===== config.mk =====
export PLATFORM = asap7
export DESIGN_NAME = dma_fifo_unpack_ctrl
export DESIGN_NICKNAME = d
export VERILOG_FILES = /design/src/rtl/dma_fifo_unpack_ctrl.sv
export SDC_FILE = /design/constraint.sdc
export NUM_CORES = 1
export LEC_CHECK = 0
export ABC_AREA = 1
export BUFFER_PORTS_ARGS = -buffer_cell BUFx2_ASAP7_75t_R
export CELL_PAD_IN_SITES_DETAIL_PLACEMENT = 2
export CELL_PAD_IN_SITES_GLOBAL_PLACEMENT = 2
export CORE_MARGIN = 1
export CORE_UTILIZATION = 18
export CORNER = WC
export DETAILED_ROUTE_END_ITERATION = 8
export PLACE_DENSITY_LB_ADDON = 0.1
export SLEW_MARGIN = 0
export SYNTH_ARGS = -nofsm -noshare
export SYNTH_HDL_FRONTEND = slang
export SYNTH_SLANG_ARGS = --single-unit

===== constraint.sdc =====
# times in ps, capacitances in fF
create_clock -name clk -period 360 [get_ports clk]
set_input_delay 18 -clock clk [delete_from_list [all_inputs] [get_ports clk]]
set_output_delay 18 -clock clk [all_outputs]
set_load 3 [all_outputs]

===== src/rtl/dma_fifo_unpack_ctrl.sv =====
// Sequencing stage for the DMA 32-to-8 unpacking FIFO: accepts a word, writes it to the FIFO,
// then steps the FIFO lane select and presents each returned byte with a valid/ready handshake.
module dma_fifo_unpack_ctrl #(
  parameter bit BIG_ENDIAN = 1'b0
) (
  input  logic        clk,
  input  logic        reset,
  input  logic        word_valid,
  output logic        word_ready,
  input  logic [31:0] word_data,
  input  logic [1:0]  byte_count,
  output logic        fifo_write,
  output logic [31:0] fifo_wdata,
  output logic [1:0]  fifo_read,
  input  logic [7:0]  fifo_rdata,
  output logic [7:0]  byte_out,
  output logic        byte_valid,
  input  logic        byte_ready,
  output logic        last_byte,
  output logic        busy,
  input  logic        abort
);

  typedef enum logic [1:0] {
    StIdle    = 2'd0,
    StFetch   = 2'd1,
    StPresent = 2'd2
  } state_e;

  state_e      state_q, state_d;
  logic [1:0]  lane_q, lane_d;
  logic [2:0]  remain_q, remain_d;

  localparam logic [1:0] FirstLane = BIG_ENDIAN ? 2'd3 : 2'd0;

  always_ff @(posedge clk) begin
    if (reset) begin
      state_q  <= StIdle;
      lane_q   <= 2'd0;
      remain_q <= 3'd0;
    end else begin
      state_q  <= state_d;
      lane_q   <= lane_d;
      remain_q <= remain_d;
    end
  end

  // Outputs are gated by reset so they read low in the very cycle reset is raised.
  always_comb begin
    word_ready = (state_q == StIdle) && !reset && !abort;
    fifo_write = word_valid && word_ready;
    fifo_wdata = word_data;
    fifo_read  = lane_q;
    byte_out   = fifo_rdata;
    byte_valid = (state_q == StPresent) && !reset;
    busy       = (state_q != StIdle) && !reset;
    last_byte  = byte_valid && (remain_q == 3'd1);
  end

  always_comb begin
    state_d  = state_q;
    lane_d   = lane_q;
    remain_d = remain_q;
    if (abort) begin
      state_d  = StIdle;
      remain_d = 3'd0;
    end else begin
      unique case (state_q)
        StIdle: begin
          if (fifo_write) begin
            remain_d = (byte_count == 2'd0) ? 3'd4 : {1'b0, byte_count};
            lane_d   = FirstLane;
            state_d  = StFetch;
          end
        end
        StFetch: begin
          state_d = StPresent;
        end
        StPresent: begin
          if (byte_ready) begin
            if (remain_q == 3'd1) begin
              state_d = StIdle;
            end else begin
              // The FIFO samples the old lane at this edge, so moving lane here is glitch-free.
              remain_d = remain_q - 3'd1;
              lane_d   = BIG_ENDIAN ? (lane_q - 2'd1) : (lane_q + 2'd1);
              state_d  = StFetch;
            end
          end
        end
        default: begin
          state_d = StIdle;
        end
      endcase
    end
  end

endmodule


==> results of run 1 <==
[registers in the layout (all words and copies together), names as in the netlist]
register and count:
fifo_read 2, state_q 2, remain_q 3
[how the worst max path moves through the flow]
| stage | cells after the start | startpoint | to |
|---|---|---|---|
| 2_1_floorplan | 7 | state_q[0] | remain_q[2] |
| 3_3_place_gp | 6 | state_q[1] | remain_q[0] |
| 3_5_place_dp | 5 | state_q[1] | remain_q[0] |
| 4_1_cts | 5 | state_q[1] | fifo_write |
| 5_1_grt | 7 | state_q[1] | remain_q[2] |
| 6_report | 5 | state_q[1] | byte_valid |
[power by group through the flow]
stage	sequential [W]	clock (W)	combinational [W]
3_5_place_dp	0.0000198	0	0.0000102
5_1_grt	0.0000191	0.0000174	0.0000109
4_1_cts	0.0000191	0.0000166	0.0000104
3_3_place_gp	0.0000198	0	0.0000104
6_report	0.0000191	0.0000157	0.0000103
2_1_floorplan	0.0000198	0	0.0000187
[critical path: cells and delay by family (launching register included)]
| family | cells | cell delay (ps) |
|---|---|---|
| buffers and inverters | 4 | 115 |
| flip-flops | 1 | 115 |
| AND/OR/NAND/NOR | 1 | 39 |
[layout by cell type, fill, tap and decap left out, drive strengths merged]
cell type / synthesis / layout
AND2: 3 / 3
AND3: 5 / 5
AO21: 4 / 4
AOI21: 5 / 5
BUF: 42 / 27
DFFHQN: 7 / 7
INV: 12 / 12
NAND2: 4 / 4
NAND3: 3 / 3
NOR2: 11 / 11
NOR3: 1 / 1
OA21: 2 / 2
OAI21: 4 / 4
OAI22: 1 / 1
XNOR2: 3 / 3
[logic make-up after synthesis]
kind of cell           Yosys count  share of synthesized area [%]
buffers and inverters           54                           35.3
flip-flops                       7                           17.9
AND/OR/NAND/NOR                 27                           26.9
XOR/XNOR                         3                           4.23
AO/OA/AOI/OAI                   16                           15.6
[per-layer routing]
metal / wire, um / up-vias
M7: 0 / -
M1: - / 262
M6: 2 / 0
M5: 18 / 14
M3: 90 / 28
M2: 82 / 310
M4: 14 / 71
[area by class of cell]
| cell class | count | area [um2] |
|---|---|---|
| inverter | 12 | 0.685 |
| clock buffer | 4 | 0.292 |
| tap | 58 | 1.69 |
| sequential | 7 | 2.06 |
| timing repair buffer | 23 | 1.85 |
| fill | 315 | 49.8 |
| multi-input combinational | 46 | 5.32 |
[repair_timing]
action                     CTS  global route
setup endpoints to repair    1             1
hold endpoints to repair     2             0
hold buffers                 1             0
resized for setup            1             2
pin swaps                    0             1
setup buffers                0             1
[metrics by stage]
stage          instance area (um2)  setup WS, ps  utilization [%]
4_1_cts                       11.7          5.22             19.0
6_report                      11.9          16.6             19.3
3_5_place_dp                  11.3          15.7             18.4
2_1_floorplan                 11.4          39.8                -
5_1_grt                       11.9       -0.0689             19.3
3_3_place_gp                  11.3          15.6             18.4
==> results by group, run 1 <==
Setup path
  • Critical path type: flop to output port
  • Delay of the slowest cell on the worst path: 115 ps
  • Critical Path Sink Type: output port
  • Reg2reg setup slack: 18 ps
  • Crit Path Max Fanout: 4
  • Reg-to-Reg End: remain_q[2]
  • Kind of launch point of the worst setup path: flop
  • Cell-by-cell listing of the critical path: BUFx6f -> INVx5 -> BUFx2 -> AND3x1 -> BUFx3
  • Slowest library cell on the worst path: DFFHQNx2_ASAP7_75t_R
  • Startpoint of the worst-slack reg-to-reg timing path: state_q[1]
  • Number of cells on the worst reg-to-reg path: 7
  • Critical Path AT: 325 ps
  • Worst Path Required: around 340 ps

Timing
  • Worst-case headroom to the max-slew limit: 76.9%
  • Final critical-path share of the clock period: 95.4%
  • Slew of the pin with the lowest slew margin: 74.1 ps
  • Shortest period the worst path allows: 343 ps
  • Accumulated negative setup slack: 0 ps
  • Pins over their slew limit: 0
  • Worst clock skew on the final layout: 2.74 ps
  • Hold Slack: 7.55 ps
  • Final Hold Vio Count: 0
  • Max Clock Freq: 2.91 GHz
  • Final count of negative-setup-slack endpoints: 0

Global routing
  • Gr busiest metal: M2
  • Grt ovf: 0
  • Total routing resource utilization after global routing: 2.82%
  • M4 usage: under 10%
  • Largest net degree at the start of global routing: 9
  • GRT M3 Usage: 4.95%
  • Vias in the first global route: 731
  • Routing usage on M2: 5.66%
  • First-pass GRT wire length: 336 um

Place
  • HPWL after detailed placement: 180 um
  • Input/output buffers: 13
  • GPL Wtd Cong: 0.508
  • Placed cell count: roughly 140

Clocking
  • Clock root buffer: BUFx2_ASAP7_75t_R
  • Insertion delay of the later-clocked pin in the worst-skew pair: between 50 and 60 ps
  • TritonCTS clock tree: done
  • Number of sinks on the clock net: 7
  • Clock input transition at the sequential cells of the worst setup and hold paths: approximately 24 ps
  • Number of H-tree levels: 1
  • Deepest clock path buffer count: 2
  • CTS buffer count: 3

Drt
  • 1st-pass router iterations: 2
  • Routed vias/inst: 4.57
  • Final wirelength: 209 um
  • Initial drt markers: 6
  • Number of remaining DRC errors: 0
  • Vias: 685
  • Antenna viol nets, final: 0
  • DR WL/cell: 1.39 um

Pwr
  • Share of total power in the clock network: 34.8%
  • Net switching fraction of the power: 29.2%
  • Switching power total: ~0.000013 W
  • Static Leak: around 160 nW
  • Power density over the cells: between 3000 and 4000 mW/mm2
  • Power share of the sequential group: between 40% and 50%
  • Part of the total power dissipated in combinational logic: 22.8%
  • Internal power: between 0.00003 and 0.00004 W
  • IR drop worst, VDD: 0.884 mV
  • Total chip power: 0.0000451 W

Die
  • Ports placed on the boundary: 94
  • DIE AREA: between 90 and 100 um2
  • Starting density of the core: between 10% and 20%
  • Die Y-Extent: 9.95 um
  • Placeable core area: ~62 um2
  • Row count: 29
  • Die W: 9.95 um

Worst hold path
  • Worst hold path stage count: 3
  • Hold worst-path end: fifo_read[1]
  • Min-Delay Path Class: primary input to flop
  • Origin of the worst min-delay path: reset

Synth
  • Commonest cells in the synthesized netlist: BUFx2_ASAP7_75t_R, INVx1_ASAP7_75t_R, NOR2x1_ASAP7_75t_R
  • Biggest area consumer among synthesized cells: BUFx2_ASAP7_75t_R
  • Leading post-synthesis cells by cell area: BUFx2_ASAP7_75t_R, DFFHQNx1_ASAP7_75t_R, NOR2x1_ASAP7_75t_R, AOI21x1_ASAP7_75t_R, NAND3x1_ASAP7_75t_R
  • Yosys warning count: 1
  • Proportion of synthesized flip-flops having asynchronous set or reset: 0%
  • Number of synthesized register bits: 7
  • Mapped Area: 11.4 um2
  • Proportion of netlist area held by the largest area contributor: 25.6%
  • Number of distinct library cells after synthesis: 23
  • Most common cell in the synthesized netlist: BUFx2_ASAP7_75t_R
  • Average footprint of a synthesized cell: around 0.11 um2
  • Post-Synthesis Cells: 107
  • Portion of the post-synthesis area used by sequential elements: ~18%
  • Number of nets in the synthesized netlist: 154
  • Synth Flop Type: DFFHQNx1_ASAP7_75t_R

Cells and area
  • Ant. Diodes: 0
  • Fraction of final layout cells sized beyond drive strength 1: 50.0%
  • Nets: 140
  • Final standard cell count with taps included and fillers excluded: 150
  • Area overhead of the layout relative to synthesis: 4.62%

Flow run
  • Number of maximum-capacitance violations: 0

Run status
  • Status: complete, no violations
Power figures use the tool's default switching activity.
==> run 2, diff against run 1 <==
==> constraint.sdc (replaced) <==
# times in ps, capacitances in fF
create_clock -name clk -period 360 [get_ports clk]
set_input_delay 72 -clock clk [delete_from_list [all_inputs] [get_ports clk]]
set_output_delay 72 -clock clk [all_outputs]
set_load 3 [all_outputs]
==> run 2 against run 1 <==
Effect of this change: critical path depth down 1; the flow now finishes with violations (negative setup slack); clock power barely moved; utilization is 0.54 points higher; cell area grew 2.8%; highest routed layer unchanged; largest cell class unchanged; fmax fell by 4.9%.
==> results by group, run 2 (synthesized netlist as in run 1, its figures left out) <==
Run status
  • Status: finished, violations left
  • Violated checks: negative setup slack

Timing
  • Final count of negative-setup-slack endpoints: 2 (+2)
  • Min setup slack post-route: -1.12 ps (-17.7 ps)
  • Unrepaired setup endpoints after global routing: true
  • Worst-case headroom to the max-slew limit: 77.2% (+0.31 points)
  • Max Clock Freq: 2.77 GHz (-4.9%)
  • Accumulated negative setup slack: -1.88 ps (-1.88 ps)
  • Pins over their slew limit: 0 (unchanged)
  • Final Hold Vio Count: 0 (unchanged)
  • Shortest period the worst path allows: 361 ps (+17.7 ps)
  • Slew of the pin with the lowest slew margin: 73.0 ps (-1.01 ps)
  • Final critical-path share of the clock period: 100% (+4.9 points)
  • Worst clock skew on the final layout: 3.09 ps (+0.353 ps)

Setup path
  • Kind of launch point of the worst setup path: flop
  • Worst Path Required: 288 ps (-54 ps)
  • Crit Path Max Fanout: 4 (unchanged)
  • Critical Path AT: 289 ps (-36 ps)
  • Reg2reg setup slack: 18 ps (about the same)
  • Critical Path Sink Type: output port
  • Reg-to-Reg End: remain_q[2]
  • Total buffers and inverters traversed by the critical path: 1 (-3)
  • Delay of the slowest cell on the worst path: 114 ps (about the same)
  • Category of cells accounting for the largest share of critical-path delay: flip-flops
  • Number of cells on the worst reg-to-reg path: 7 (unchanged)
  • Startpoint of the worst-slack reg-to-reg timing path: state_q[1]
  • Critical path type: flop to output port
  • Cell-by-cell listing of the critical path: NAND2x2 -> NOR2x1 -> AND2x2 -> BUFx6f
  • Slowest library cell on the worst path: DFFHQNx2_ASAP7_75t_R

Place
  • Pre-CTS setup slack: 8.13 ps (-7.53 ps)
  • Placed cell count: 145 (+0.69%)
  • Placement Cell Area: 11.4 um2 (+0.77%)
  • Input/output buffers: 13 (unchanged)
  • HPWL after detailed placement: 186 um (+2.8%)
  • GPL Wtd Cong: 0.521 (+2.7%)

Drt
  • DR WL/cell: 1.43 um (+2.7%)
  • Vias: 700 (+2.2%)
  • Initial drt markers: 10 (+4)
  • Antenna viol nets, final: 0 (unchanged)
  • Routed vias/inst: 4.58 (+0.19%)
  • M3 Wirelength: 94 um (+4.4%)
  • Number of remaining DRC errors: 0 (unchanged)
  • 1st-pass router iterations: 2 (unchanged)
  • Final wirelength: 219 um (+4.8%)
  • M4 wire length: 15 um (+7.1%)
  • M2 wire length: 90 um (+9.8%)

Worst hold path
  • Origin of the worst min-delay path: reset
  • Worst hold path stage count: 3 (unchanged)
  • Min-Delay Path Class: primary input to flop
  • Hold worst-path end: fifo_read[1]

Die
  • Placeable core area: 61.7 um2 (unchanged)
  • Die Y-Extent: 9.95 um (unchanged)
  • Row count: 29 (unchanged)
  • Ports placed on the boundary: 94 (unchanged)
  • DIE AREA: 99.0 um2 (unchanged)
  • Die W: 9.95 um (unchanged)
  • Starting density of the core: 18.4% (unchanged)

Global routing
  • Largest net degree at the start of global routing: 7 (-2)
  • First-pass GRT wire length: 331 um (-1.5%)
  • Grt ovf: 0 (unchanged)
  • Total routing resource utilization after global routing: 2.82% (+0.0062 points)
  • Vias in the first global route: 684 (-6.4%)

Clocking
  • Number of H-tree levels: 1 (unchanged)
  • Clock root buffer: BUFx2_ASAP7_75t_R
  • Number of sinks on the clock net: 7 (unchanged)
  • Clock input transition at the sequential cells of the worst setup and hold paths: 24 ps (about the same)
  • CTS buffer count: 3 (unchanged)
  • Deepest clock path buffer count: 2 (unchanged)
  • Insertion delay of the later-clocked pin in the worst-skew pair: 55 ps (about the same)
  • TritonCTS clock tree: done
  • Hold-fix buffer count after cts: 0 (-1)

Flow run
  • Number of maximum-capacitance violations: 0 (unchanged)

Pwr
  • Static Leak: 169 nW (+5.9%)
  • IR drop worst, VDD: 0.576 mV (-35%)
  • Power density over the cells: 3740 mW/mm2 (-1.4%)

Cells and area
  • Layout Cell Area excl Fill: 12.2 um2 (+2.8%)
  • Final design utilization: 19.8% (+0.54 points)
  • Commonest non-fill, non-tap cell in the layout: BUFx2_ASAP7_75t_R
  • Final standard cell count with taps included and fillers excluded: 153 (+2.0%)
  • Area overhead of the layout relative to synthesis: 7.57%
  • Fraction of final layout cells sized beyond drive strength 1: 52.6% (+2.6 points)
  • Ant. Diodes: 0 (unchanged)
  • Top reg by flops: remain_q
  • Highest-count cells in the layout ignoring fill and taps: BUFx2_ASAP7_75t_R, INVx1_ASAP7_75t_R, NOR2x1_ASAP7_75t_R, DFFHQNx1_ASAP7_75t_R, AOI21x1_ASAP7_75t_R
  • Nets: 143 (+2.1%)
  • Max reg flops: 3 (unchanged)
run 2: tightest hold or removal path, stage by stage:
cell                 delay (ps)
BUFx2_ASAP7_75t_R            21
BUFx2_ASAP7_75t_R            31
AOI21x1_ASAP7_75t_R          14
run 2: report_power, final:
group | internal [W] | switching, W
logic | 0.00000495 | 0.00000602
clock network | 0.00000869 | 0.00000675
registers | 0.0000187 | 0.000000380
run 2: worst max path at each step:
stage                    start     endpoint  slack, ps  cells past startpoint
finish              state_q[1]   fifo_write         -1                      4
detailed placement  state_q[1]  remain_q[0]          8                      5
global placement    state_q[1]  remain_q[2]         15                      5
floorplan           state_q[0]  remain_q[2]         40                      7
global route        state_q[0]    last_byte        -15                      5
CTS                 state_q[1]   fifo_write        -24                      4
run 2: metal layers:
layer  part of all wire, %  GRT usage (%)  vias to the layer above
M1                       -              -                      268
M2                      41           5.83                      323
M3                      43           4.92                       24
M4                     6.8           1.20                       71
M5                     7.8           1.68                       14
M6                    0.91          0.529                        0
M7                       0              0                        -
run 2: what timing repair did:
| action | 4_1_cts | 5_1_grt |
|---|---|---|
| setup buffers | 1 | 4 |
| resized for setup | 2 | 6 |
| pin swaps | 0 | 4 |
| endpoints found under the setup margin | 5 | 8 |
run 2: per-stage QoR:
step                hold WS, ps   power, W
finish                     62.6  0.0000457
global route               62.7  0.0000475
CTS                        62.2  0.0000463
detailed placement          112  0.0000305
global placement            112  0.0000306
floorplan                  63.3  0.0000385
run 2: cell type report:
class,instances,area (um2)
Sequential cell,7,2.06
Tap cell,58,1.69
Multi-Input combinational cell,46,5.32
Clock buffer,4,0.292
Inverter,12,0.700
Timing Repair Buffer,26,2.17
Fill cell,300,49.5
==> run 3, diff against run 2 <==
ABC_AREA = unset   (was 1)
CORE_UTILIZATION = 16   (was 18)
==> run 3 against run 2 <==
Effect of this change: the flow now finishes without violations; hold slack improved by 0.98 ps; power decreased by 7.3%; cell area shrank 11%; sequential share of layout area is 1.9 points higher; utilization decreased by 1.2 points; clock power up 6%; register-to-register slack worse by 14 ps; final cell count down 6.5%; synthesized cell count fell by 9.3%; combinational power decreased by 34%; largest power group unchanged.
==> results by group, run 3 <==
Run status
  • Status: complete, no violations

Synth
  • Most common cell in the synthesized netlist: BUFx2_ASAP7_75t_R
  • Synth Flop Type: DFFHQNx1_ASAP7_75t_R
  • Average footprint of a synthesized cell: 0.100 um2 (-5.7%)
  • Biggest area consumer among synthesized cells: BUFx2_ASAP7_75t_R
  • Proportion of synthesized flip-flops having asynchronous set or reset: 0% (unchanged)
  • Portion of the post-synthesis area used by sequential elements: 21.0% (+3.0 points)
  • Commonest cells in the synthesized netlist: BUFx2_ASAP7_75t_R, INVx1_ASAP7_75t_R, DFFHQNx1_ASAP7_75t_R
  • Leading post-synthesis cells by cell area: BUFx2_ASAP7_75t_R, DFFHQNx1_ASAP7_75t_R, AND2x2_ASAP7_75t_R, OA21x2_ASAP7_75t_R, AOI21x1_ASAP7_75t_R
  • Number of nets in the synthesized netlist: 144 (-6.5%)
  • Proportion of netlist area held by the largest area contributor: 30.0% (+4.3 points)
  • Number of synthesized register bits: 7 (unchanged)
  • Yosys warning count: 1 (unchanged)
  • Number of distinct library cells after synthesis: 22 (-4.3%)
  • Post-Synthesis Cells: 97 (-9.3%)
  • Mapped Area: 9.73 um2 (-14%)

Place
  • Placed cell count: 137 (-5.5%)
  • Input/output buffers: 13 (unchanged)
  • Placement Cell Area: 10.2 um2 (-11%)
  • GPL Wtd Cong: 0.505 (-3.0%)
  • Pre-CTS setup slack: 12.2 ps (+4.06 ps)
  • HPWL after detailed placement: 171 um (-8.0%)

Cells and area
  • Ant. Diodes: 0 (unchanged)
  • Area overhead of the layout relative to synthesis: 12.0%
  • Commonest non-fill, non-tap cell in the layout: BUFx2_ASAP7_75t_R
  • Layout Cell Area excl Fill: 10.9 um2 (-11%)
  • Fraction of final layout cells sized beyond drive strength 1: 59.8% (+7.1 points)
  • Final standard cell count with taps included and fillers excluded: 143 (-6.5%)
  • Highest-count cells in the layout ignoring fill and taps: BUFx2_ASAP7_75t_R, INVx1_ASAP7_75t_R, DFFHQNx1_ASAP7_75t_R, AND2x2_ASAP7_75t_R, OA21x2_ASAP7_75t_R
  • Top reg by flops: remain_q
  • Max reg flops: 3 (unchanged)
  • Nets: 135 (-5.6%)

Pwr
  • Net switching fraction of the power: 26.5% (-2.3 points)
  • Power share of the sequential group: 44.0% (+2.2 points)
  • Part of the total power dissipated in combinational logic: 17.4% (-6.9 points)
  • IR drop worst, VDD: 0.656 mV (+14%)
  • Static Leak: 154 nW (-8.7%)
  • Internal power: 0.0000310 W (-4.3%)
  • Switching power total: 0.0000112 W (-15%)
  • Power density over the cells: 3890 mW/mm2 (+4.2%)
  • Share of total power in the clock network: 38.7% (+4.9 points)

Setup path
  • Critical path type: flop to output port
  • Critical Path Sink Type: output port
  • Delay of the slowest cell on the worst path: 106 ps (-8 ps)
  • Total buffers and inverters traversed by the critical path: 1 (unchanged)
  • Cell-by-cell listing of the critical path: NAND2x2 -> NOR2x1 -> AND2x2 -> BUFx6f
  • Category of cells accounting for the largest share of critical-path delay: flip-flops
  • Critical Path AT: 285 ps (-4 ps)
  • Slowest library cell on the worst path: DFFHQNx1_ASAP7_75t_R
  • Crit Path Max Fanout: 4 (unchanged)
  • Kind of launch point of the worst setup path: flop
  • Worst Path Required: 288 ps (about the same)

Drt
  • 1st-pass router iterations: 1 (-1)
  • Final wirelength: 201 um (-8.2%)
  • Initial drt markers: 0 (-10)
  • DR WL/cell: 1.41 um (-1.8%)
  • Routed vias/inst: 4.63 (+1.2%)
  • Number of remaining DRC errors: 0 (unchanged)
  • Antenna viol nets, final: 0 (unchanged)
  • Vias: 662 (-5.4%)

Timing
  • Final count of negative-setup-slack endpoints: 0 (-2)
  • Final critical-path share of the clock period: 99.2% (-1.1 points)
  • Min setup slack post-route: 2.73 ps (+3.85 ps)
  • Worst-case headroom to the max-slew limit: 75.3% (-1.9 points)
  • Pins over their slew limit: 0 (unchanged)
  • Final Hold Vio Count: 0 (unchanged)
  • Worst clock skew on the final layout: 3.60 ps (+0.512 ps)
  • Slew of the pin with the lowest slew margin: 79.1 ps (+6.09 ps)
  • Unrepaired setup endpoints after global routing: true
  • Shortest period the worst path allows: 357 ps (-3.85 ps)
  • Max Clock Freq: 2.80 GHz (+1.1%)

Clocking
  • Number of sinks on the clock net: 7 (unchanged)
  • CTS buffer count: 3 (unchanged)
  • Number of H-tree levels: 1 (unchanged)
  • Insertion delay of the later-clocked pin in the worst-skew pair: 56 ps (+2 ps)
  • Deepest clock path buffer count: 2 (unchanged)
  • Clock root buffer: BUFx2_ASAP7_75t_R
  • TritonCTS clock tree: done
  • Clock input transition at the sequential cells of the worst setup and hold paths: 27 ps (+3 ps)

Flow run
  • Number of maximum-capacitance violations: 0 (unchanged)

Die
  • Placeable core area: 58.4 um2 (-5.4%)
  • Starting density of the core: 16.7% (-1.8 points)
  • Die Y-Extent: 9.80 um (-1.5%)
  • Die W: 9.80 um (-1.5%)
  • Row count: 28 (-3.4%)
  • Ports placed on the boundary: 94 (unchanged)
  • DIE AREA: 96.0 um2 (-3.0%)

Global routing
  • Largest net degree at the start of global routing: 7 (unchanged)
  • Grt ovf: 0 (unchanged)
  • Vias in the first global route: 640 (-6.4%)
  • First-pass GRT wire length: 315 um (-4.8%)
  • Total routing resource utilization after global routing: 2.69% (-0.13 points)

Worst hold path
  • Min-Delay Path Class: primary input to flop
-- run 3: routing by layer --
layer  track usage (%)  up-vias  routed length [um]
M7                   0        -                   0
M6               0.203        0                   0
M5                1.31        4                  16
M4                1.76       87                  20
M3                4.89       28                  90
M2                5.16      296                  73
M1                   -      247                   -
-- run 3: repair_timing --
item                       CTS  global route
gates resized for setup      6             1
hold buffers                 0             0
pin swaps                    2             2
setup buffers                1             2
setup endpoints to repair    4             2
-- run 3: power groups by stage --
stage	Clock, W	Combinational (W)	Sequential [W]
finish	0.0000164	0.00000736	0.0000186
detailed placement	0	0.00000721	0.0000193
global route	0.0000175	0.00000779	0.0000186
global placement	0	0.00000726	0.0000193
CTS	0.0000170	0.00000729	0.0000186
floorplan	0	0.0000161	0.0000193
-- run 3: layout make-up --
type / count / area (um2)
fill: 300 / 47.5
multi-input combinational: 38 / 4.11
timing repair buffer: 30 / 2.45
sequential: 7 / 2.04
tap: 56 / 1.63
inverter: 8 / 0.365
clock buffer: 4 / 0.292
-- run 3: tightest hold or removal path, delay by kind of cell --
family	cells	cell delay [ps]
and+or+nand+nor	1	14
buffers and inverters	1	21
AOI/OAI and AO/OA	1	35
-- run 3: path summary, 6_finish.rpt --
path	from	to	slack [ps]	cells past startpoint
setup / recovery	state_q[0]	last_byte	3	4
hold / removal	byte_count[1]	remain_q[2]	64	3
setup reg to reg	state_q[0]	fifo_read[0]	4	6
hold reg to reg	fifo_read[1]	fifo_read[1]	101	2
-- run 3: stage by stage --
stage	power (W)	util [%]	setup TNS, ps	hold WS (ps)
after floorplan	0.0000354	-	-2.87	85.5
after global placement	0.0000265	17.4	0	99.8
after detailed placement	0.0000265	17.4	0	101
after CTS	0.0000429	18.3	-3.19	63.1
after global routing	0.0000439	18.7	-38.0	63.9
final	0.0000424	18.7	0	63.6
-- run 3: kinds of logic (layout without fill, tap and decap cells) --
logic type	count (synthesis)	after routing	share of synthesized area, %
and+or+nand+nor	20	20	19.6
AOI/OAI and AO/OA	17	17	18.7
xor gates and xnor gates	1	1	1.65
buffers and inverters	52	42	39.0
DFF	7	7	21.0
